This design was run with a modified .lib file in place of the original IHP SG13G2 PDK's. Gate delays, capacitances and power were changed (see the excerpt below), so these are not the results of the original IHP SG13G2. The PDK's .lef, .gds and wire RC files are unchanged.

[config.mk]
export PLATFORM = ihp-sg13g2
export DESIGN_NAME = dm_port_arbiter_flat
export DESIGN_NICKNAME = d
export VERILOG_FILES = /design/src/rtl/dm_arb_pkg.sv /design/src/rtl/dm_port_arbiter_if.sv /design/src/rtl/dm_starve_counter.sv /design/src/rtl/dm_port_arbiter.sv /design/src/flat_wrapper.sv
export SDC_FILE = /design/constraint.sdc
export NUM_CORES = 1
export LEC_CHECK = 0
export BUFFER_PORTS_ARGS = -buffer_cell sg13g2_buf_2
export CAP_MARGIN = 20
export CORE_MARGIN = 24
export CORE_UTILIZATION = 50
export CTS_CLUSTER_DIAMETER = 100
export DETAILED_ROUTE_END_ITERATION = 8
export HOLD_SLACK_MARGIN = 0.12
export LIB_FILES = /design/modified/sg13g2_stdcell_typ_1p20V_25C.lib
export PLACE_DENSITY = 0.92
export SLEW_MARGIN = 15
export SYNTH_ARGS = -nofsm -noshare
export SYNTH_HDL_FRONTEND = slang
export SYNTH_SLANG_ARGS = --single-unit
[constraint.sdc]
create_clock -name clk -period 1 [get_ports clk]
set_input_delay 0.2 -clock clk [delete_from_list [all_inputs] [get_ports clk]]
set_output_delay 0.2 -clock clk [all_outputs]
set_load 0.005 [all_outputs]
[src/rtl/dm_arb_pkg.sv]
// ============================================================================
//  Module   : dm_arb_pkg
//  Purpose  : Shared types and constants for the data-memory port arbiter.
//  Revision : 1.0
// ============================================================================
`default_nettype none

package dm_arb_pkg;

   localparam int STARVE_W = 4;

   typedef enum logic [1:0] {
      OWN_NONE = 2'd0,
      OWN_CORE = 2'd1,
      OWN_DMA  = 2'd2
   } owner_e;

endpackage : dm_arb_pkg

`default_nettype wire

[src/rtl/dm_port_arbiter_if.sv]
// ============================================================================
//  Module   : dm_port_arbiter_if
//  Purpose  : Core, DMA and memory-side signals of the data-memory port arbiter.
//  Revision : 1.0
// ============================================================================
`default_nettype none

interface dm_port_arbiter_if #(
   parameter int DMA_SIZE = 17,
   parameter int DMD_SIZE = 16
);
   logic                core_dm_cslt;
   logic                core_dm_wrb;
   logic [DMA_SIZE-1:0] core_dm_add;
   logic [DMD_SIZE-1:0] core_dm_wdt;
   logic                core_stall;

   logic                dma_req;
   logic                dma_wrb;
   logic [DMA_SIZE-1:0] dma_add;
   logic [DMD_SIZE-1:0] dma_wdt;
   logic                dma_gnt;
   logic                dma_rvalid;
   logic [DMD_SIZE-1:0] dma_rdt;

   logic                ps_dm_cslt;
   logic                ps_dm_wrb;
   logic [DMA_SIZE-1:0] dg_dm_add;
   logic [DMD_SIZE-1:0] bc_dt;
   logic [DMD_SIZE-1:0] dm_bc_dt;

   // Arbiter view
   modport slave (
      input  core_dm_cslt, core_dm_wrb, core_dm_add, core_dm_wdt,
      output core_stall,
      input  dma_req, dma_wrb, dma_add, dma_wdt,
      output dma_gnt, dma_rvalid, dma_rdt,
      output ps_dm_cslt, ps_dm_wrb, dg_dm_add, bc_dt,
      input  dm_bc_dt
   );

   // Requesters and memory view
   modport master (
      output core_dm_cslt, core_dm_wrb, core_dm_add, core_dm_wdt,
      input  core_stall,
      output dma_req, dma_wrb, dma_add, dma_wdt,
      input  dma_gnt, dma_rvalid, dma_rdt,
      input  ps_dm_cslt, ps_dm_wrb, dg_dm_add, bc_dt,
      output dm_bc_dt
   );

endinterface : dm_port_arbiter_if

`default_nettype wire

[src/rtl/dm_starve_counter.sv]
// ============================================================================
//  Module   : dm_starve_counter
//  Purpose  : Saturating count of consecutive denied DMA cycles with limit flag.
//  Revision : 1.0
// ============================================================================
`default_nettype none

module dm_starve_counter
   import dm_arb_pkg::*;
#(
   parameter int LIMIT = 4
) (
   input  logic clk,
   input  logic reset,
   input  logic i_inc,
   input  logic i_clr,
   output logic o_at_lim
);

   localparam logic [STARVE_W-1:0] c_LIMIT = STARVE_W'(LIMIT);

   logic [STARVE_W-1:0] r_cnt;

   always_ff @(posedge clk or negedge reset) begin
      if (!reset) begin
         r_cnt <= '0;
      end else if (i_clr) begin
         r_cnt <= '0;
      end else if (i_inc && (r_cnt != c_LIMIT)) begin
         r_cnt <= r_cnt + 1'b1;
      end
   end

   assign o_at_lim = (r_cnt == c_LIMIT);

endmodule : dm_starve_counter

`default_nettype wire

[src/rtl/dm_port_arbiter.sv]
// ============================================================================
//  Module   : dm_port_arbiter
//  Purpose  : Shares the single data-memory port between core and DMA, with
//             write-data and read-return pipelining and DMA starvation guard.
//  Revision : 1.0
// ============================================================================
`default_nettype none

module dm_port_arbiter
   import dm_arb_pkg::*;
#(
   parameter int DMA_SIZE   = 17,
   parameter int DMD_SIZE   = 16,
   parameter int STARVE_LIM = 4
) (
   input  logic             clk,
   input  logic             reset,
   dm_port_arbiter_if.slave bus
);

   owner_e              w_owner;
   logic                w_force;
   logic                w_dma_gnt;
   logic                w_cslt;
   logic                w_wrb;
   logic [DMA_SIZE-1:0] w_add;
   logic [DMD_SIZE-1:0] w_bc_dt;
   logic [DMD_SIZE-1:0] w_dma_rdt;

   owner_e              r_wr_src;
   logic [DMA_SIZE-1:0] r_add;
   logic [DMD_SIZE-1:0] r_wdata;
   logic [DMD_SIZE-1:0] r_bc;
   logic [DMD_SIZE-1:0] r_rdt;
   logic                r_rd_pend;

   dm_starve_counter #(
      .LIMIT (STARVE_LIM)
   ) u_starve (
      .clk      (clk),
      .reset    (reset),
      .i_inc    (bus.dma_req & ~w_dma_gnt),
      .i_clr    (w_dma_gnt | ~bus.dma_req),
      .o_at_lim (w_force)
   );

   // Reset gates the owner so every memory-side output is zero while held.
   always_comb begin : p_arb
      w_owner = OWN_NONE;
      if (reset) begin
         if (w_force && bus.dma_req) begin
            w_owner = OWN_DMA;
         end else if (bus.core_dm_cslt) begin
            w_owner = OWN_CORE;
         end else if (bus.dma_req) begin
            w_owner = OWN_DMA;
         end
      end
   end

   always_comb begin : p_mem_drive
      w_wrb = 1'b0;
      w_add = r_add;
      case (w_owner)
         OWN_CORE: begin
            w_wrb = bus.core_dm_wrb;
            w_add = bus.core_dm_add;
         end
         OWN_DMA: begin
            w_wrb = bus.dma_wrb;
            w_add = bus.dma_add;
         end
         default: ;
      endcase

      // Core write data only arrives in the cycle after its grant.
      w_bc_dt = r_bc;
      case (r_wr_src)
         OWN_CORE: w_bc_dt = bus.core_dm_wdt;
         OWN_DMA:  w_bc_dt = r_wdata;
         default:  ;
      endcase
   end

   assign w_cslt    = (w_owner != OWN_NONE);
   assign w_dma_gnt = (w_owner == OWN_DMA);
   assign w_dma_rdt = r_rd_pend ? bus.dm_bc_dt : r_rdt;

   always_ff @(posedge clk or negedge reset) begin
      if (!reset) begin
         r_wr_src  <= OWN_NONE;
         r_add     <= '0;
         r_wdata   <= '0;
         r_bc      <= '0;
         r_rdt     <= '0;
         r_rd_pend <= 1'b0;
      end else begin
         r_wr_src  <= (w_cslt && w_wrb) ? w_owner : OWN_NONE;
         r_add     <= w_add;
         r_bc      <= w_bc_dt;
         r_rdt     <= w_dma_rdt;
         r_rd_pend <= w_dma_gnt & ~bus.dma_wrb;
         if (w_dma_gnt && bus.dma_wrb) begin
            r_wdata <= bus.dma_wdt;
         end
      end
   end

   assign bus.ps_dm_cslt = w_cslt;
   assign bus.ps_dm_wrb  = w_wrb;
   assign bus.dg_dm_add  = w_add;
   assign bus.bc_dt      = w_bc_dt;
   assign bus.core_stall = reset & bus.core_dm_cslt & (w_owner != OWN_CORE);
   assign bus.dma_gnt    = w_dma_gnt;
   assign bus.dma_rvalid = r_rd_pend;
   assign bus.dma_rdt    = w_dma_rdt;

   // A DMA request must stay up until it is granted.
   a_dma_hold : assert property (@(posedge clk) disable iff (!reset)
                                 (bus.dma_req && !w_dma_gnt) |=> bus.dma_req);

endmodule : dm_port_arbiter

`default_nettype wire

[src/flat_wrapper.sv]
// flat-port wrapper written by rule: the top's interface ports become plain ports
module dm_port_arbiter_flat import dm_arb_pkg::*;
#(
   parameter int DMA_SIZE   = 17,
   parameter int DMD_SIZE   = 16,
   parameter int STARVE_LIM = 4
)
  (clk, reset, bus_core_dm_cslt, bus_core_dm_wrb, bus_core_dm_add, bus_core_dm_wdt, bus_core_stall, bus_dma_req, bus_dma_wrb, bus_dma_add, bus_dma_wdt, bus_dma_gnt, bus_dma_rvalid, bus_dma_rdt, bus_ps_dm_cslt, bus_ps_dm_wrb, bus_dg_dm_add, bus_bc_dt, bus_dm_bc_dt);
  dm_port_arbiter_if #(.DMA_SIZE(DMA_SIZE), .DMD_SIZE(DMD_SIZE)) bus_i ();
  input  logic clk;
  input  logic reset;
  input wire logic [$bits(bus_i.core_dm_cslt)-1:0] bus_core_dm_cslt;
  input wire logic [$bits(bus_i.core_dm_wrb)-1:0] bus_core_dm_wrb;
  input wire logic [$bits(bus_i.core_dm_add)-1:0] bus_core_dm_add;
  input wire logic [$bits(bus_i.core_dm_wdt)-1:0] bus_core_dm_wdt;
  output wire logic [$bits(bus_i.core_stall)-1:0] bus_core_stall;
  input wire logic [$bits(bus_i.dma_req)-1:0] bus_dma_req;
  input wire logic [$bits(bus_i.dma_wrb)-1:0] bus_dma_wrb;
  input wire logic [$bits(bus_i.dma_add)-1:0] bus_dma_add;
  input wire logic [$bits(bus_i.dma_wdt)-1:0] bus_dma_wdt;
  output wire logic [$bits(bus_i.dma_gnt)-1:0] bus_dma_gnt;
  output wire logic [$bits(bus_i.dma_rvalid)-1:0] bus_dma_rvalid;
  output wire logic [$bits(bus_i.dma_rdt)-1:0] bus_dma_rdt;
  output wire logic [$bits(bus_i.ps_dm_cslt)-1:0] bus_ps_dm_cslt;
  output wire logic [$bits(bus_i.ps_dm_wrb)-1:0] bus_ps_dm_wrb;
  output wire logic [$bits(bus_i.dg_dm_add)-1:0] bus_dg_dm_add;
  output wire logic [$bits(bus_i.bc_dt)-1:0] bus_bc_dt;
  input wire logic [$bits(bus_i.dm_bc_dt)-1:0] bus_dm_bc_dt;
  assign bus_i.core_dm_cslt = bus_core_dm_cslt;
  assign bus_i.core_dm_wrb = bus_core_dm_wrb;
  assign bus_i.core_dm_add = bus_core_dm_add;
  assign bus_i.core_dm_wdt = bus_core_dm_wdt;
  assign bus_core_stall = bus_i.core_stall;
  assign bus_i.dma_req = bus_dma_req;
  assign bus_i.dma_wrb = bus_dma_wrb;
  assign bus_i.dma_add = bus_dma_add;
  assign bus_i.dma_wdt = bus_dma_wdt;
  assign bus_dma_gnt = bus_i.dma_gnt;
  assign bus_dma_rvalid = bus_i.dma_rvalid;
  assign bus_dma_rdt = bus_i.dma_rdt;
  assign bus_ps_dm_cslt = bus_i.ps_dm_cslt;
  assign bus_ps_dm_wrb = bus_i.ps_dm_wrb;
  assign bus_dg_dm_add = bus_i.dg_dm_add;
  assign bus_bc_dt = bus_i.bc_dt;
  assign bus_i.dm_bc_dt = bus_dm_bc_dt;
  dm_port_arbiter #(.DMA_SIZE(DMA_SIZE), .DMD_SIZE(DMD_SIZE), .STARVE_LIM(STARVE_LIM)) u_core (.clk(clk), .reset(reset), .bus(bus_i));
endmodule
[ihp-sg13g2_excerpts/config.mk]
# Some lines of ihp-sg13g2/config.mk
# A value set with ?= is a default, which the design's own settings replace.
export DONT_USE_CELLS += \
sg13g2_lgcp_1 \
sg13g2_sighold \
sg13g2_slgcp_1 \
sg13g2_dfrbp_2
export IO_PLACER_V ?= Metal2
export IO_PLACER_H ?= Metal3
export CORE_MARGIN ?= 17.5
export PLACE_DENSITY ?= 0.65
export MIN_ROUTING_LAYER    ?= Metal2
export MAX_ROUTING_LAYER    ?= Metal5
[ihp-sg13g2_excerpts/tech.lef]
# Some lines of ihp-sg13g2/lef/sg13g2_tech.lef
LAYER Metal2
  TYPE ROUTING ;
  DIRECTION VERTICAL ;
  PITCH 0.48 ;
  WIDTH 0.20 ;
END Metal2
LAYER Metal3
  TYPE ROUTING ;
  DIRECTION HORIZONTAL ;
  PITCH 0.42 ;
  WIDTH 0.20 ;
END Metal3
LAYER Metal4
  TYPE ROUTING ;
  DIRECTION VERTICAL ;
  PITCH 0.48 ;
  WIDTH 0.20 ;
END Metal4
LAYER Metal5
  TYPE ROUTING ;
  DIRECTION HORIZONTAL ;
  PITCH 0.42 ;
  WIDTH 0.20 ;
END Metal5
# Some lines of ihp-sg13g2/lef/sg13g2_stdcell.lef
SITE CoreSite
  CLASS CORE ;
  SIZE 0.48 BY 3.78 ;
END CoreSite
[ihp-sg13g2_excerpts/setRC.tcl]
# Some lines of ihp-sg13g2/setRC.tcl
# Resistance in kohm and capacitance in pF, per um of wire. Final timing uses extracted values instead.
set_layer_rc -layer Metal2 -resistance 2.53519E-03 -capacitance 1.69121E-04
set_layer_rc -layer Metal3 -resistance 1.54329E-03 -capacitance 1.82832E-04
set_layer_rc -layer Metal4 -resistance 6.31424E-04 -capacitance 1.66454E-04
set_layer_rc -layer Metal5 -resistance 6.84051E-04 -capacitance 8.57431E-05
set_wire_rc -signal -resistance 2.07259E-03 -capacitance 1.73072E-04
set_wire_rc -clock -resistance 2.48603E-03 -capacitance 1.44812E-04
[ihp-sg13g2_excerpts/modified/cells.lib]
/* modified .lib (not the original values) */
/* Excerpt of the modified library that the flow read. Cells: for some kinds of gate, the type with
   the most instances after synthesis of the first run. Some cells of the worst setup path after
   synthesis of the first run are included. Some of that path's arcs have their delay table, with
   only the index points near the path's slews and loads. Where several tables fit an arc's edges,
   the slowest sets its delay; tables that set no delay on this path are left out. Further tables
   are examples, with their first few index points only. Other cells, attributes and tables are
   omitted. */
/* /design/modified/sg13g2_stdcell_typ_1p20V_25C.lib (modified) */
library (sg13g2_stdcell_typ_1p20V_25C) {
  delay_model : table_lookup;
  capacitive_load_unit (1,pf);
  leakage_power_unit : "1pW";
  time_unit : "1ns";
  voltage_unit : "1V";
  nom_voltage : 1.2;
  power_lut_template (POWER_7x7ds1) {
    variable_1 : input_transition_time;
    variable_2 : total_output_net_capacitance;
  }
  lu_table_template (TIMING_DELAY_7x7ds1) {
    variable_1 : input_net_transition;
    variable_2 : total_output_net_capacitance;
  }
  power_lut_template (passive_POWER_7x1ds1) {
    variable_1 : input_transition_time;
  }
  cell (sg13g2_a21o_1) {
    area : 12.7008;
    pin (X) {
      direction : "output";
      function : "((A1*A2)+B1)";
      max_capacitance : 0.3;
      timing () {
        related_pin : "B1";
        timing_sense : positive_unate;
        timing_type : combinational;
        when : "(A1 * !A2)";
        cell_rise (TIMING_DELAY_7x7ds1) {
          index_1 ("0.0186, 0.0966");
          index_2 ("0.001, 0.0234");
          values ( \
            "0.025918, 0.0583992", \
            "0.0426048, 0.0758505" \
          );
        }
      }
    }
    pin (A1) {
      direction : "input";
      capacitance : 0.00296216;
      rise_capacitance : 0.00295388;
      fall_capacitance : 0.00297046;
    }
    pin (A2) {
      direction : "input";
      capacitance : 0.00306;
      rise_capacitance : 0.00310802;
      fall_capacitance : 0.00301198;
    }
    pin (B1) {
      direction : "input";
      capacitance : 0.00286848;
      rise_capacitance : 0.0029386;
      fall_capacitance : 0.00279837;
    }
  }
  cell (sg13g2_a22oi_1) {
    area : 10.8486;
    cell_leakage_power : 252.734;
    pin (Y) {
      direction : "output";
      function : "!((A1*A2)+(B1*B2))";
      max_capacitance : 0.3;
    }
    pin (A1) {
      direction : "input";
      capacitance : 0.00338293;
      rise_capacitance : 0.00335782;
      fall_capacitance : 0.00340805;
    }
    pin (A2) {
      direction : "input";
      capacitance : 0.0033743;
      rise_capacitance : 0.0034303;
      fall_capacitance : 0.00331832;
    }
    pin (B1) {
      direction : "input";
      capacitance : 0.00331128;
      rise_capacitance : 0.0034608;
      fall_capacitance : 0.00316176;
    }
    pin (B2) {
      direction : "input";
      capacitance : 0.00328678;
      rise_capacitance : 0.00335588;
      fall_capacitance : 0.00321768;
    }
  }
  cell (sg13g2_and2_1) {
    area : 9.072;
    cell_leakage_power : 205.039;
    pin (X) {
      direction : "output";
      function : "(A*B)";
      max_capacitance : 0.3;
      timing () {
        related_pin : "B";
        timing_sense : positive_unate;
        timing_type : combinational;
        cell_rise (TIMING_DELAY_7x7ds1) {
          index_1 ("0.0186, 0.0966, 0.174");
          index_2 ("0.001, 0.0234");
          values ( \
            "0.0595261, 0.117354", \
            "0.0854969, 0.143988", \
            "0.103202, 0.1627" \
          );
        }
      }
    }
    pin (A) {
      direction : "input";
      capacitance : 0.00282224;
      rise_capacitance : 0.00282425;
      fall_capacitance : 0.00282022;
    }
    pin (B) {
      direction : "input";
      capacitance : 0.00281509;
      rise_capacitance : 0.00287434;
      fall_capacitance : 0.00275584;
    }
  }
  cell (sg13g2_and3_1) {
    area : 12.7008;
    pin (X) {
      direction : "output";
      function : "(A*B*C)";
      max_capacitance : 0.3;
      timing () {
        related_pin : "B";
        timing_sense : positive_unate;
        timing_type : combinational;
        cell_rise (TIMING_DELAY_7x7ds1) {
          index_1 ("0.0186, 0.0966");
          index_2 ("0.001, 0.0234, 0.039");
          values ( \
            "0.083248, 0.14664, 0.183689", \
            "0.109016, 0.173014, 0.210093" \
          );
        }
      }
    }
    pin (A) {
      direction : "input";
      capacitance : 0.00281465;
      rise_capacitance : 0.00280675;
      fall_capacitance : 0.00282254;
    }
    pin (B) {
      direction : "input";
      capacitance : 0.002791;
      rise_capacitance : 0.00283775;
      fall_capacitance : 0.00274424;
    }
    pin (C) {
      direction : "input";
      capacitance : 0.00279995;
      rise_capacitance : 0.00286004;
      fall_capacitance : 0.00273987;
    }
  }
  cell (sg13g2_buf_1) {
    area : 7.2576;
    cell_leakage_power : 131.277;
    pin (X) {
      direction : "output";
      function : "A";
      max_capacitance : 0.3;
    }
    pin (A) {
      direction : "input";
      capacitance : 0.00258026;
      rise_capacitance : 0.00261371;
      fall_capacitance : 0.00254682;
    }
  }
  cell (sg13g2_buf_16) {
    area : 45.36;
    pin (X) {
      direction : "output";
      function : "A";
      max_capacitance : 4.8;
      timing () {
        related_pin : "A";
        timing_sense : positive_unate;
        timing_type : combinational;
        cell_rise (TIMING_DELAY_7x7ds1) {
          index_1 ("0.0186, 0.0966, 0.174");
          index_2 ("0.001, 0.3744");
          values ( \
            "0.051492, 0.119547", \
            "0.0861212, 0.155274", \
            "0.108584, 0.179591" \
          );
        }
      }
    }
    pin (A) {
      direction : "input";
      capacitance : 0.0194369;
      rise_capacitance : 0.0197628;
      fall_capacitance : 0.019111;
    }
  }
  cell (sg13g2_buf_2) {
    area : 9.072;
    pin (X) {
      direction : "output";
      function : "A";
      max_capacitance : 0.6;
      timing () {
        related_pin : "A";
        timing_sense : positive_unate;
        timing_type : combinational;
        cell_rise (TIMING_DELAY_7x7ds1) {
          index_1 ("0.0186, 0.0966");
          index_2 ("0.001, 0.0468");
          values ( \
            "0.0515828, 0.116106", \
            "0.0860277, 0.151545" \
          );
        }
      }
    }
    pin (A) {
      direction : "input";
      capacitance : 0.00298596;
      rise_capacitance : 0.00303582;
      fall_capacitance : 0.00293609;
    }
  }
  cell (sg13g2_buf_8) {
    area : 23.5872;
    pin (X) {
      direction : "output";
      function : "A";
      max_capacitance : 2.4;
      timing () {
        related_pin : "A";
        timing_sense : positive_unate;
        timing_type : combinational;
        cell_rise (TIMING_DELAY_7x7ds1) {
          index_1 ("0.0186, 0.0966");
          index_2 ("0.001, 0.1872, 0.312");
          values ( \
            "0.0514008, 0.118414, 0.158772", \
            "0.0861842, 0.154279, 0.1945" \
          );
        }
      }
    }
    pin (A) {
      direction : "input";
      capacitance : 0.00976499;
      rise_capacitance : 0.00992809;
      fall_capacitance : 0.0096019;
    }
  }
  cell (sg13g2_dfrbpq_1) {
    area : 48.9888;
    cell_leakage_power : 653.46;
    pin (Q) {
      direction : "output";
      function : "IQ";
      max_capacitance : 0.3;
      timing () {
        related_pin : "CLK";
        timing_sense : non_unate;
        timing_type : rising_edge;
        cell_rise (TIMING_DELAY_7x7ds1) {
          index_1 ("0.0186, 0.0966, 0.174");
          index_2 ("0.001, 0.0234");
          values ( \
            "0.12036, 0.170598", \
            "0.14929, 0.199971", \
            "0.169055, 0.219643" \
          );
        }
      }
    }
    pin (CLK) {
      direction : "input";
      capacitance : 0.00307434;
      rise_capacitance : 0.00329598;
      fall_capacitance : 0.00281577;
      internal_power () {
        rise_power (passive_POWER_7x1ds1) {
          index_1 ("0.0186, 0.0966, 0.174");
          values ( \
            "0.0134771, 0.0130058, 0.013038" \
          );
        }
      }
    }
    pin (D) {
      direction : "input";
      capacitance : 0.00157578;
      rise_capacitance : 0.00156458;
      fall_capacitance : 0.00158699;
    }
    pin (RESET_B) {
      direction : "input";
      capacitance : 0.00564619;
      rise_capacitance : 0.00565721;
      fall_capacitance : 0.005637;
    }
    ff (IQ,IQN) {
      clear : "RESET_B'";
      clocked_on : "CLK";
      next_state : "D";
    }
  }
  cell (sg13g2_inv_1) {
    area : 5.4432;
    cell_leakage_power : 105.845;
    pin (Y) {
      direction : "output";
      function : "!(A)";
      max_capacitance : 0.3;
      timing () {
        related_pin : "A";
        timing_sense : negative_unate;
        timing_type : combinational;
        cell_rise (TIMING_DELAY_7x7ds1) {
          index_1 ("0.0186, 0.0966, 0.174");
          index_2 ("0.001, 0.0234");
          values ( \
            "0.0102824, 0.0424484", \
            "0.0199167, 0.0636895", \
            "0.0247296, 0.080515" \
          );
        }
      }
    }
    pin (A) {
      direction : "input";
      capacitance : 0.00286745;
      rise_capacitance : 0.0029192;
      fall_capacitance : 0.00281571;
    }
  }
  cell (sg13g2_mux2_1) {
    area : 18.144;
    cell_leakage_power : 317.777;
    pin (X) {
      direction : "output";
      function : "(!S*A0)+(S*A1)";
      max_capacitance : 0.3;
      timing () {
        related_pin : "A0";
        timing_sense : positive_unate;
        timing_type : combinational;
        cell_rise (TIMING_DELAY_7x7ds1) {
          index_1 ("0.0186, 0.0966");
          index_2 ("0.001, 0.0234");
          values ( \
            "0.0388812, 0.0736365", \
            "0.056359, 0.091278" \
          );
        }
      }
      internal_power () {
        related_pin : "S";
        rise_power (POWER_7x7ds1) {
          index_1 ("0.0186, 0.0966, 0.174");
          index_2 ("0.001, 0.0234");
          values ( \
            "0.0157028, 0.0163613", \
            "0.0155448, 0.0161698", \
            "0.0154908, 0.0159934" \
          );
        }
      }
    }
    pin (A0) {
      direction : "input";
      capacitance : 0.00278055;
      rise_capacitance : 0.00282301;
      fall_capacitance : 0.00273808;
    }
    pin (A1) {
      direction : "input";
      capacitance : 0.00288461;
      rise_capacitance : 0.0029269;
      fall_capacitance : 0.00284232;
    }
    pin (S) {
      direction : "input";
      capacitance : 0.00505031;
      rise_capacitance : 0.00509659;
      fall_capacitance : 0.00500403;
    }
  }
  cell (sg13g2_nand2b_1) {
    area : 9.072;
    cell_leakage_power : 147.911;
    pin (Y) {
      direction : "output";
      function : "!(!A_N*B)";
      max_capacitance : 0.3;
      timing () {
        related_pin : "A_N";
        timing_sense : positive_unate;
        timing_type : combinational;
        cell_rise (TIMING_DELAY_7x7ds1) {
          index_1 ("0.0186, 0.0966, 0.174");
          index_2 ("0.001, 0.0234");
          values ( \
            "0.0354211, 0.0799428", \
            "0.0580999, 0.10301", \
            "0.072403, 0.117724" \
          );
        }
      }
    }
    pin (A_N) {
      direction : "input";
      capacitance : 0.00219734;
      rise_capacitance : 0.00222666;
      fall_capacitance : 0.00216801;
    }
    pin (B) {
      direction : "input";
      capacitance : 0.00296486;
      rise_capacitance : 0.00308084;
      fall_capacitance : 0.0028489;
    }
  }
  cell (sg13g2_nor2_1) {
    area : 7.2576;
    cell_leakage_power : 103.654;
    pin (Y) {
      direction : "output";
      function : "!(A+B)";
      max_capacitance : 0.3;
      timing () {
        related_pin : "A";
        timing_sense : negative_unate;
        timing_type : combinational;
        cell_rise (TIMING_DELAY_7x7ds1) {
          index_1 ("0.0186, 0.0966, 0.174");
          index_2 ("0.001, 0.0234, 0.039");
          values ( \
            "0.039431, 0.162542, 0.246934", \
            "0.061674, 0.191798, 0.276474", \
            "0.0737599, 0.217324, 0.30308" \
          );
        }
      }
    }
    pin (A) {
      direction : "input";
      capacitance : 0.00234132;
      rise_capacitance : 0.00231938;
      fall_capacitance : 0.00236327;
    }
    pin (B) {
      direction : "input";
      capacitance : 0.00224768;
      rise_capacitance : 0.00230443;
      fall_capacitance : 0.00219091;
    }
  }
  cell (sg13g2_o21ai_1) {
    area : 9.072;
    cell_leakage_power : 229.218;
    pin (Y) {
      direction : "output";
      function : "!((A1+A2)*B1)";
      max_capacitance : 0.3;
      timing () {
        related_pin : "A1";
        timing_sense : negative_unate;
        timing_type : combinational;
        cell_rise (TIMING_DELAY_7x7ds1) {
          index_1 ("0.0186, 0.0966");
          index_2 ("0.001, 0.0234, 0.039");
          values ( \
            "0.0340892, 0.11405, 0.168802", \
            "0.0486276, 0.130576, 0.185473" \
          );
        }
      }
      internal_power () {
        related_pin : "B1";
        rise_power (POWER_7x7ds1) {
          index_1 ("0.0186, 0.0966, 0.174");
          index_2 ("0.001, 0.0234, 0.039");
          values ( \
            "0.00229577, 0.00299195, 0.00298162", \
            "0.00208786, 0.002672, 0.00272482", \
            "0.00228886, 0.0024759, 0.00266074" \
          );
        }
      }
    }
    pin (A1) {
      direction : "input";
      capacitance : 0.00296696;
      rise_capacitance : 0.00304848;
      fall_capacitance : 0.00288545;
    }
    pin (A2) {
      direction : "input";
      capacitance : 0.00293973;
      rise_capacitance : 0.00310424;
      fall_capacitance : 0.00277522;
    }
    pin (B1) {
      direction : "input";
      capacitance : 0.00282447;
      rise_capacitance : 0.00290367;
      fall_capacitance : 0.00274528;
    }
  }
  cell (sg13g2_xnor2_1) {
    area : 14.5152;
    cell_leakage_power : 346.685;
    pin (Y) {
      direction : "output";
      function : "!(A^B)";
      max_capacitance : 0.3;
      timing () {
        related_pin : "A";
        timing_sense : non_unate;
        timing_type : combinational;
        cell_rise (TIMING_DELAY_7x7ds1) {
          index_1 ("0.0186, 0.0966, 0.174");
          index_2 ("0.001, 0.0234, 0.039");
          values ( \
            "0.0315497, 0.108121, 0.160281", \
            "0.0475239, 0.126778, 0.17915", \
            "0.0574474, 0.142893, 0.195717" \
          );
        }
      }
    }
    pin (A) {
      direction : "input";
      capacitance : 0.00494718;
      rise_capacitance : 0.00497638;
      fall_capacitance : 0.00491797;
    }
    pin (B) {
      direction : "input";
      capacitance : 0.00447771;
      rise_capacitance : 0.00449646;
      fall_capacitance : 0.00445897;
    }
  }
}
The following results are with the modified .lib, not the original.
Cells and area after synthesis of the first run, for the excerpt's cell types
{"cell_type": "dfrbpq_1", "count": 72, "area_um2": 3527.2}
{"cell_type": "mux2_1", "count": 48, "area_um2": 870.9}
{"cell_type": "o21ai_1", "count": 35, "area_um2": 317.5}
{"cell_type": "nor2_1", "count": 21, "area_um2": 152.4}
{"cell_type": "inv_1", "count": 21, "area_um2": 114.3}
{"cell_type": "and2_1", "count": 20, "area_um2": 181.4}
{"cell_type": "a22oi_1", "count": 17, "area_um2": 184.4}
{"cell_type": "nand2b_1", "count": 17, "area_um2": 154.2}
{"cell_type": "buf_1", "count": 14, "area_um2": 101.6}
{"cell_type": "buf_2", "count": 3, "area_um2": 27.2}
{"cell_type": "buf_8", "count": 2, "area_um2": 47.2}
{"cell_type": "a21o_1", "count": 2, "area_um2": 25.4}
{"cell_type": "buf_16", "count": 1, "area_um2": 45.4}
{"cell_type": "xnor2_1", "count": 1, "area_um2": 14.5}
{"cell_type": "and3_1", "count": 1, "area_um2": 12.7}
{"cell_type": "types not in the excerpt (8)", "count": 27, "area_um2": 257.6}
{"cell_type": "all cells", "count": 302, "area_um2": 6034.1}

Slew, load and delay along the worst setup path after synthesis of the first run
OpenSTA, ideal clock, no wires.
{"block": "synth_path_start", "kind": "input to output", "input_arrival_ns": 0.2000}
{"cell_type": "and2_1", "pins": "B -> X", "edges": "rise -> rise", "in_slew_ns": 0.0000, "load_pF": 0.0030, "cell_delay_ns": 0.0586, "t_out_ns": 0.2586}
{"cell_type": "buf_2", "pins": "A -> X", "edges": "rise -> rise", "in_slew_ns": 0.0220, "load_pF": 0.0284, "cell_delay_ns": 0.0917, "t_out_ns": 0.3503}
{"cell_type": "and3_1", "pins": "B -> X", "edges": "rise -> rise", "in_slew_ns": 0.0629, "load_pF": 0.0099, "cell_delay_ns": 0.1233, "t_out_ns": 0.4736}
{"cell_type": "buf_8", "pins": "A -> X", "edges": "rise -> rise", "in_slew_ns": 0.0493, "load_pF": 0.0605, "cell_delay_ns": 0.0867, "t_out_ns": 0.5602}
{"cell_type": "buf_16", "pins": "A -> X", "edges": "rise -> rise", "in_slew_ns": 0.0407, "load_pF": 0.0453, "cell_delay_ns": 0.0694, "t_out_ns": 0.6297}
{"cell_type": "a21o_1", "pins": "B1 -> X", "edges": "rise -> rise", "in_slew_ns": 0.0241, "load_pF": 0.0050, "cell_delay_ns": 0.0329, "t_out_ns": 0.6626}
{"block": "synth_capture", "arrival_time_ns": 0.6626, "required_ns": 0.8000, "path_slack_ns": 0.1374}

The following results are with the modified .lib, not the original.
==> results.md, run 1 <==
* DRT Metal2 WL at 12.3 mm
* CTS clk-pin slew, worst paths at 0.03 ns
* Port Buffers at 141
* Die Y at 158 um
* Metal2 usage at 32.2%
* Area delta synth->final at 67.9%
* Routed len/inst at 34.2 um
* Detailed-route DRC error count at 0
* Cell class contributing the biggest share of worst-path delay: simple AND/OR/NAND/NOR gates
* DP Worst Slack at 0.000471 ns
* Tmin final at 1.15 ns
* Kind of critical path: register to output port
* Synthesized net count at 390
* Die footprint at 24900 um2
* Largest net degree at the start of global routing at 17
* Worst VDD drop at 11.3 mV
* Worst Hold Class: primary input to register
* Final worst slack at -0.150 ns
* CTS Buffer Depth at 2
* Critical Path Slowest Stage Cell: dfrbpq_1
* Yosys reg bits at 72
* Share of post-route cells with drive strength above 1 at 39.1%
* Violated checks: fanout limit, setup timing
* GRT Total Usage at 10.7%
* Metal4 wire len at 1.73 mm
* Post-synth top area share at 58.5%
* Post-DRT Antenna Nets at 0
* H-Tree Depth at 4
* Final hold vios at 0
* Nature of the critical path startpoint: register
* Number of global-route vias before repair at 3561
* Count leader, synth: dfrbpq_1
* Total Power at 10800 uW
* CP dominant cell by count: nor2b_2
* TAP cells at 0
* Critical path cell sequence: nor2b_2, nand3_1, buf_2, nor2b_2, a21o_1, buf_8
* Placed cells at 464
* Number of diodes at 0
* I/O Pins at 142
* Metal4 usage at 0.372%
* Later-pin clock latency in the skew report at 0.32 ns
* Final setup viols at 37
* Initial antenna violation count at 0
* Metal3 wire length at 7.07 mm
* Main combinational cell family by area after synthesis: multiplexers
* Slew Viols, Final at 0
* Simple-Gate Fraction of Synth Area at 9.53%
* # rows at 28
* Fillers at 313
* Number of buffers created by CTS at 17
* Clock tree root buffer cell: buf_4
* Via/cell ratio at 6.08
* Synthesized area per cell at 20.0 um2
* Outcome: complete, but fails checks
* Compound-cell area share of the yosys netlist at 11.5%
* Worst Skew at 0.00510 ns
* Mapped Area at 6030 um2
* Max-fanout violation count at 1
* Ys flop type: dfrbpq_1
* Yosys Warn Count at 1
* Required @ worst endpoint at 0.80 ns
* Worst slew pin tran at 0.244 ns
* DRT Pass-1 Iters at 5
* Clock sink count at 72
* Leakage Power at 0.271 uW
* Finished Layout Cells at 617
* Post-synthesis xor/xnor area fraction at 0.481%
* 1st-iter DRT viols at 387
* WP data arrival at 0.95 ns
* Top Usage Layer GRT: Metal2
* DIE WIDTH at 158 um
* Nets@finish at 699
* Crit path capture type: output port
* Area leader, netlist: dfrbpq_1
* Setup TNS at -4.09 ns
* DP HPWL at 12.1 mm
* Via Count at 3753
* Power per cell area at 1070 nW/um2
* Post-synthesis sequential area ratio at 58.5%
* Max Fclk at 870 MHz
* CTS tree: built
* Slew HR at 90.3%
* Worst-path fanout max at 2
* Max-cap check violation count at 0
* Routed Wire Length at 21.1 mm
* Starting Density at 52.1%
* Metal3 global-route usage at 12.4%
* Cell variety after synth at 23
* CP max stage delay at 0.14 ns
* First-pass GRT wire length at 28.2 mm
* Multiplexer share of the synthesized area at 14.4%
* GRT Residual Overflow at 0
* RSZ-0062 raised after global routing: yes
* Area contributors post-synth: dfrbpq_1 (58%), mux2_1 (14%), o21ai_1 (5.3%), a22oi_1 (3.1%), and2_1 (3.0%)
* Synthesized instance count at 302
* Buf/Inv on CP at 2
* Synth cell count leaders: dfrbpq_1 (72), mux2_1 (48), o21ai_1 (35)
* Final Wtd Congestion at 0.565
* Core area at 11600 um2
* Period utilization at 115%
power breakdown:
part / internal (uW) / switching, uW
Clock: 1900 / 901
Sequential: 5530 / 184
Combinational: 1520 / 751
Total: 8960 / 1840
routing by layer:
layer   part of all wire [%]  vias up
Metal1                     -     1720
Metal2                    58     1796
Metal3                    33      235
Metal4                   8.2        2
Metal5                 0.047        -
repair_timing:
action | CTS | global route
pin swaps | 11 | 15
endpoints found under the setup margin | 48 | 56
endpoints found under the hold margin | 70 | 0
hold buffers | 82 | 0
setup buffers | 31 | 25
resized for setup | 61 | 38
kinds of logic after synthesis:
kind of cell / after synthesis
buf+inv: 41
flops: 72
simple gates: 67
mux: 48
xor+xnor: 2
compound gates: 72
per-stage QoR:
step                      area (um2)  util (%)  hold slack, ns
after floorplan                 6030         -           0.199
after global placement          7430      64.1           0.203
after detailed placement        7430      64.1           0.206
after CTS                       9800      84.6           0.134
after global routing           10100      87.5           0.127
final                          10100      87.5           0.144
placed cells by master (no fill, tap or decap), drive strengths merged:
cell type | synthesis | layout
a22oi | 17 | 17
a21oi | 17 | 17
nand2 | 1 | 1
nor2 | 21 | 21
mux2 | 48 | 48
a21o | 3 | 3
and3 | 1 | 1
dlygate4sd2 | 0 | 5
nor3 | 1 | 1
nor2b | 3 | 3
xor2 | 1 | 1
nand3 | 3 | 3
and2 | 20 | 20
xnor2 | 1 | 1
dlygate4sd3 | 0 | 72
dfrbpq | 72 | 72
nand2b | 17 | 17
inv | 21 | 21
buf | 20 | 258
o21ai | 35 | 35
final timing paths:
kind                                               start                to  slack [ns]  depth (start not counted)
worst max-delay path            u_core.u_starve.r_cnt[2]     bus_ps_dm_wrb       -0.15                          6
worst min-delay path                      bus_dma_add[9]   u_core.r_add[9]        0.14                          5
worst max register to register  u_core.u_starve.r_cnt[2]  u_core.r_add[12]       -0.08                         13
worst min register to register           u_core.r_rdt[8]   u_core.r_rdt[8]        0.21                          1
max in group asynchronous                          reset   u_core.r_bc[14]        0.34                          4
min in group asynchronous                          reset   u_core.r_add[2]        0.19                          2
worst min-delay path: stages:
cell,delay [ns]
buf_2,0.05
and2_1,0.05
a22oi_1,0.03
o21ai_1,0.04
buf_1,0.06
area by class of cell:
cell class	instances	area, um2	area share [%]
Clock buffer	25	464	4.58
Inverter	21	114	1.13
Multi-Input combinational cell	189	2320	22.9
Sequential cell	72	3540	34.9
Timing Repair Buffer	310	3690	36.4
state kept, by name (all words and copies together), names as in the netlist:
name                   flops
u_core.bus.dma_rvalid      1
u_core.r_rdt              16
u_core.u_starve.r_cnt      4
u_core.r_add              17
u_core.r_wr_src            2
u_core.r_bc               16
u_core.r_wdata            16
No activity file was read; power rests on OpenSTA's default activity.
==> inputs of run 2 (changes only) <==
Settings changed: REMOVE_ABC_BUFFERS from default to 1, SETUP_SLACK_MARGIN from default to 0.5.
The following results are with the modified .lib, not the original.
==> run 2 against run 1 <==
Effect of this change: the flow still finishes with violations (fanout limit, setup timing); clock power about the same; wire length shrank 12%; die area is the same; critical path type unchanged; cell area down 5.4%; worst setup slack worse by 0.012 ns; first-iteration DRC count decreased by 29%; highest routed layer is now Metal4; maximum frequency fell by 1.0%; total power fell by 2.7%; clock skew hardly changed; worst hold slack worse by 0.14 ns.
==> results.md, run 2 (synthesis results as in run 1) <==
* Fin area at 9590 um2
* Required @ worst endpoint at 0.80 ns
* Fillers at 355
* Final Wtd Congestion at 0.625
* Detailed-route DRC error count at 0
* DP Worst Slack at -0.00555 ns
* Largest net degree at the start of global routing at 17
* Final setup viols at 36
* Leakage Power at 0.299 uW
* Die Y at 158 um
* Worst VDD drop at 13.0 mV
* CTS clk-pin slew, worst paths at 0.03 ns
* Via/cell ratio at 6.07
* GRT Residual Overflow at 0
* DRT Metal2 WL at 10.2 mm
* Starting Density at 52.1%
* Tmin final at 1.16 ns
* Slew HR at 92.4%
* Clock sink count at 72
* Slew Viols, Final at 0
* WP data arrival at 0.96 ns
* Placement Cell Area at 7500 um2
* Metal3 wire length at 7.36 mm
* Max-cap check violation count at 0
* DRT Pass-1 Iters at 4
* First-pass GRT wire length at 24.2 mm
* Final hold vios at 0
* Max-fanout violation count at 1
* 1st-iter DRT viols at 276
* Post-DRT Antenna Nets at 0
* Final worst slack at -0.162 ns
* CTS Buffer Depth at 2
* Routed Wire Length at 18.6 mm
* Max Fclk at 861 MHz
* Clock tree root buffer cell: buf_4
* GRT Total Usage at 9.13%
* CTS tree: built
* RSZ-0062 raised after global routing: yes
* Worst Hold Class: primary input to register
* TAP cells at 0
* Number of buffers created by CTS at 17
* Reg2Reg Setup Slack at 0.22 ns
* Kind of critical path: register to output port
* Share of post-route cells with drive strength above 1 at 46.4%
* Most common cell after layout, fill and taps aside: buf_2
* Nature of the critical path startpoint: register
* Most flops, register: u_core.r_add
* Port Buffers at 141
* Number of diodes at 0
* Area delta synth->final at 58.9%
* # rows at 28
* Total Power at 10500 uW
* Later-pin clock latency in the skew report at 0.32 ns
* H-Tree Depth at 4
* Worst Skew at 0.00506 ns
* Core area at 11600 um2
* Worst slew pin tran at 0.192 ns
* Metal4 wire len at 1.04 mm
* Max FFs per register at 17
* Most frequent cells in the layout: buf_2 (156), dfrbpq_1 (66), buf_1 (48)
* Die footprint at 24900 um2
* Initial antenna violation count at 0
* Crit path capture type: output port
* Cts hold-fix bufs at 19
* Worst-path fanout max at 6
* Nets@finish at 645
* Routed len/inst at 33.0 um
* I/O Pins at 142
* Outcome: complete, but fails checks
* Power per cell area at 1100 nW/um2
* DIE WIDTH at 158 um
* DP HPWL at 11.7 mm
* Number of global-route vias before repair at 3183
* Via Count at 3419
* Period utilization at 116%
* Violated checks: fanout limit, setup timing
run 2: per-stage QoR:
step                std cells  util [%]  TNS [ns]  hold WS (ns)
finish                    563      82.8     -4.30       0.00834
global route              563      82.8     -6.71       -0.0142
CTS                       535      77.1     -4.62      -0.00260
detailed placement        463      64.8  -0.00638         0.205
global placement          463      64.8         0         0.203
floorplan                 282         -         0         0.199
run 2: report_power, final:
group	internal [uW]	total, uW	switching [uW]
registers	5540	5700	166
logic	1360	2040	679
clock network	1900	2770	869
run 2: layout make-up:
type | instances | area (um2) | area share (%)
repair buffers | 256 | 3140 | 32.7
inverters | 21 | 120 | 1.25
flip-flops and latches | 72 | 3540 | 36.9
clock buffers | 25 | 464 | 4.84
multi-input cells | 189 | 2330 | 24.3
run 2: critical path, stage by stage, from the launching register on:
cell      delay [ns]
dfrbpq_2        0.19
buf_8           0.09
buf_8           0.06
buf_16          0.06
mux2_1          0.08
nor2_2          0.06
a21oi_2         0.02
buf_2           0.07
run 2: path summary, 6_finish.rpt:
check	startpoint	to	cells past startpoint
worst max-delay path	u_core.r_wr_src[1]	bus_bc_dt[6]	7
worst min register to register	u_core.r_wdata[13]	u_core.r_wdata[13]	1
worst min-delay path	bus_core_dm_add[10]	u_core.r_add[10]	3
min in group asynchronous	reset	u_core.r_wdata[0]	3
worst max register to register	u_core.u_starve.r_cnt[2]	u_core.r_wdata[3]	6
max in group asynchronous	reset	u_core.u_starve.r_cnt[0]	4
run 2: what timing repair did:
action / 4_1_cts / 5_1_grt
setup buffers: 28 / 28
setup endpoints to repair: 159 / 151
cloned: 0 / 0
gates resized for setup: 62 / 64
pin swaps: 4 / 12
hold endpoints to repair: 71 / 43
run 2: metal layers:
layer | vias up | track usage, % | share of wire, %
Metal5 | - | 0 | 0
Metal4 | 0 | 0.279 | 5.6
Metal3 | 161 | 13.3 | 40
Metal2 | 1656 | 24.2 | 55
Metal1 | 1602 | - | -
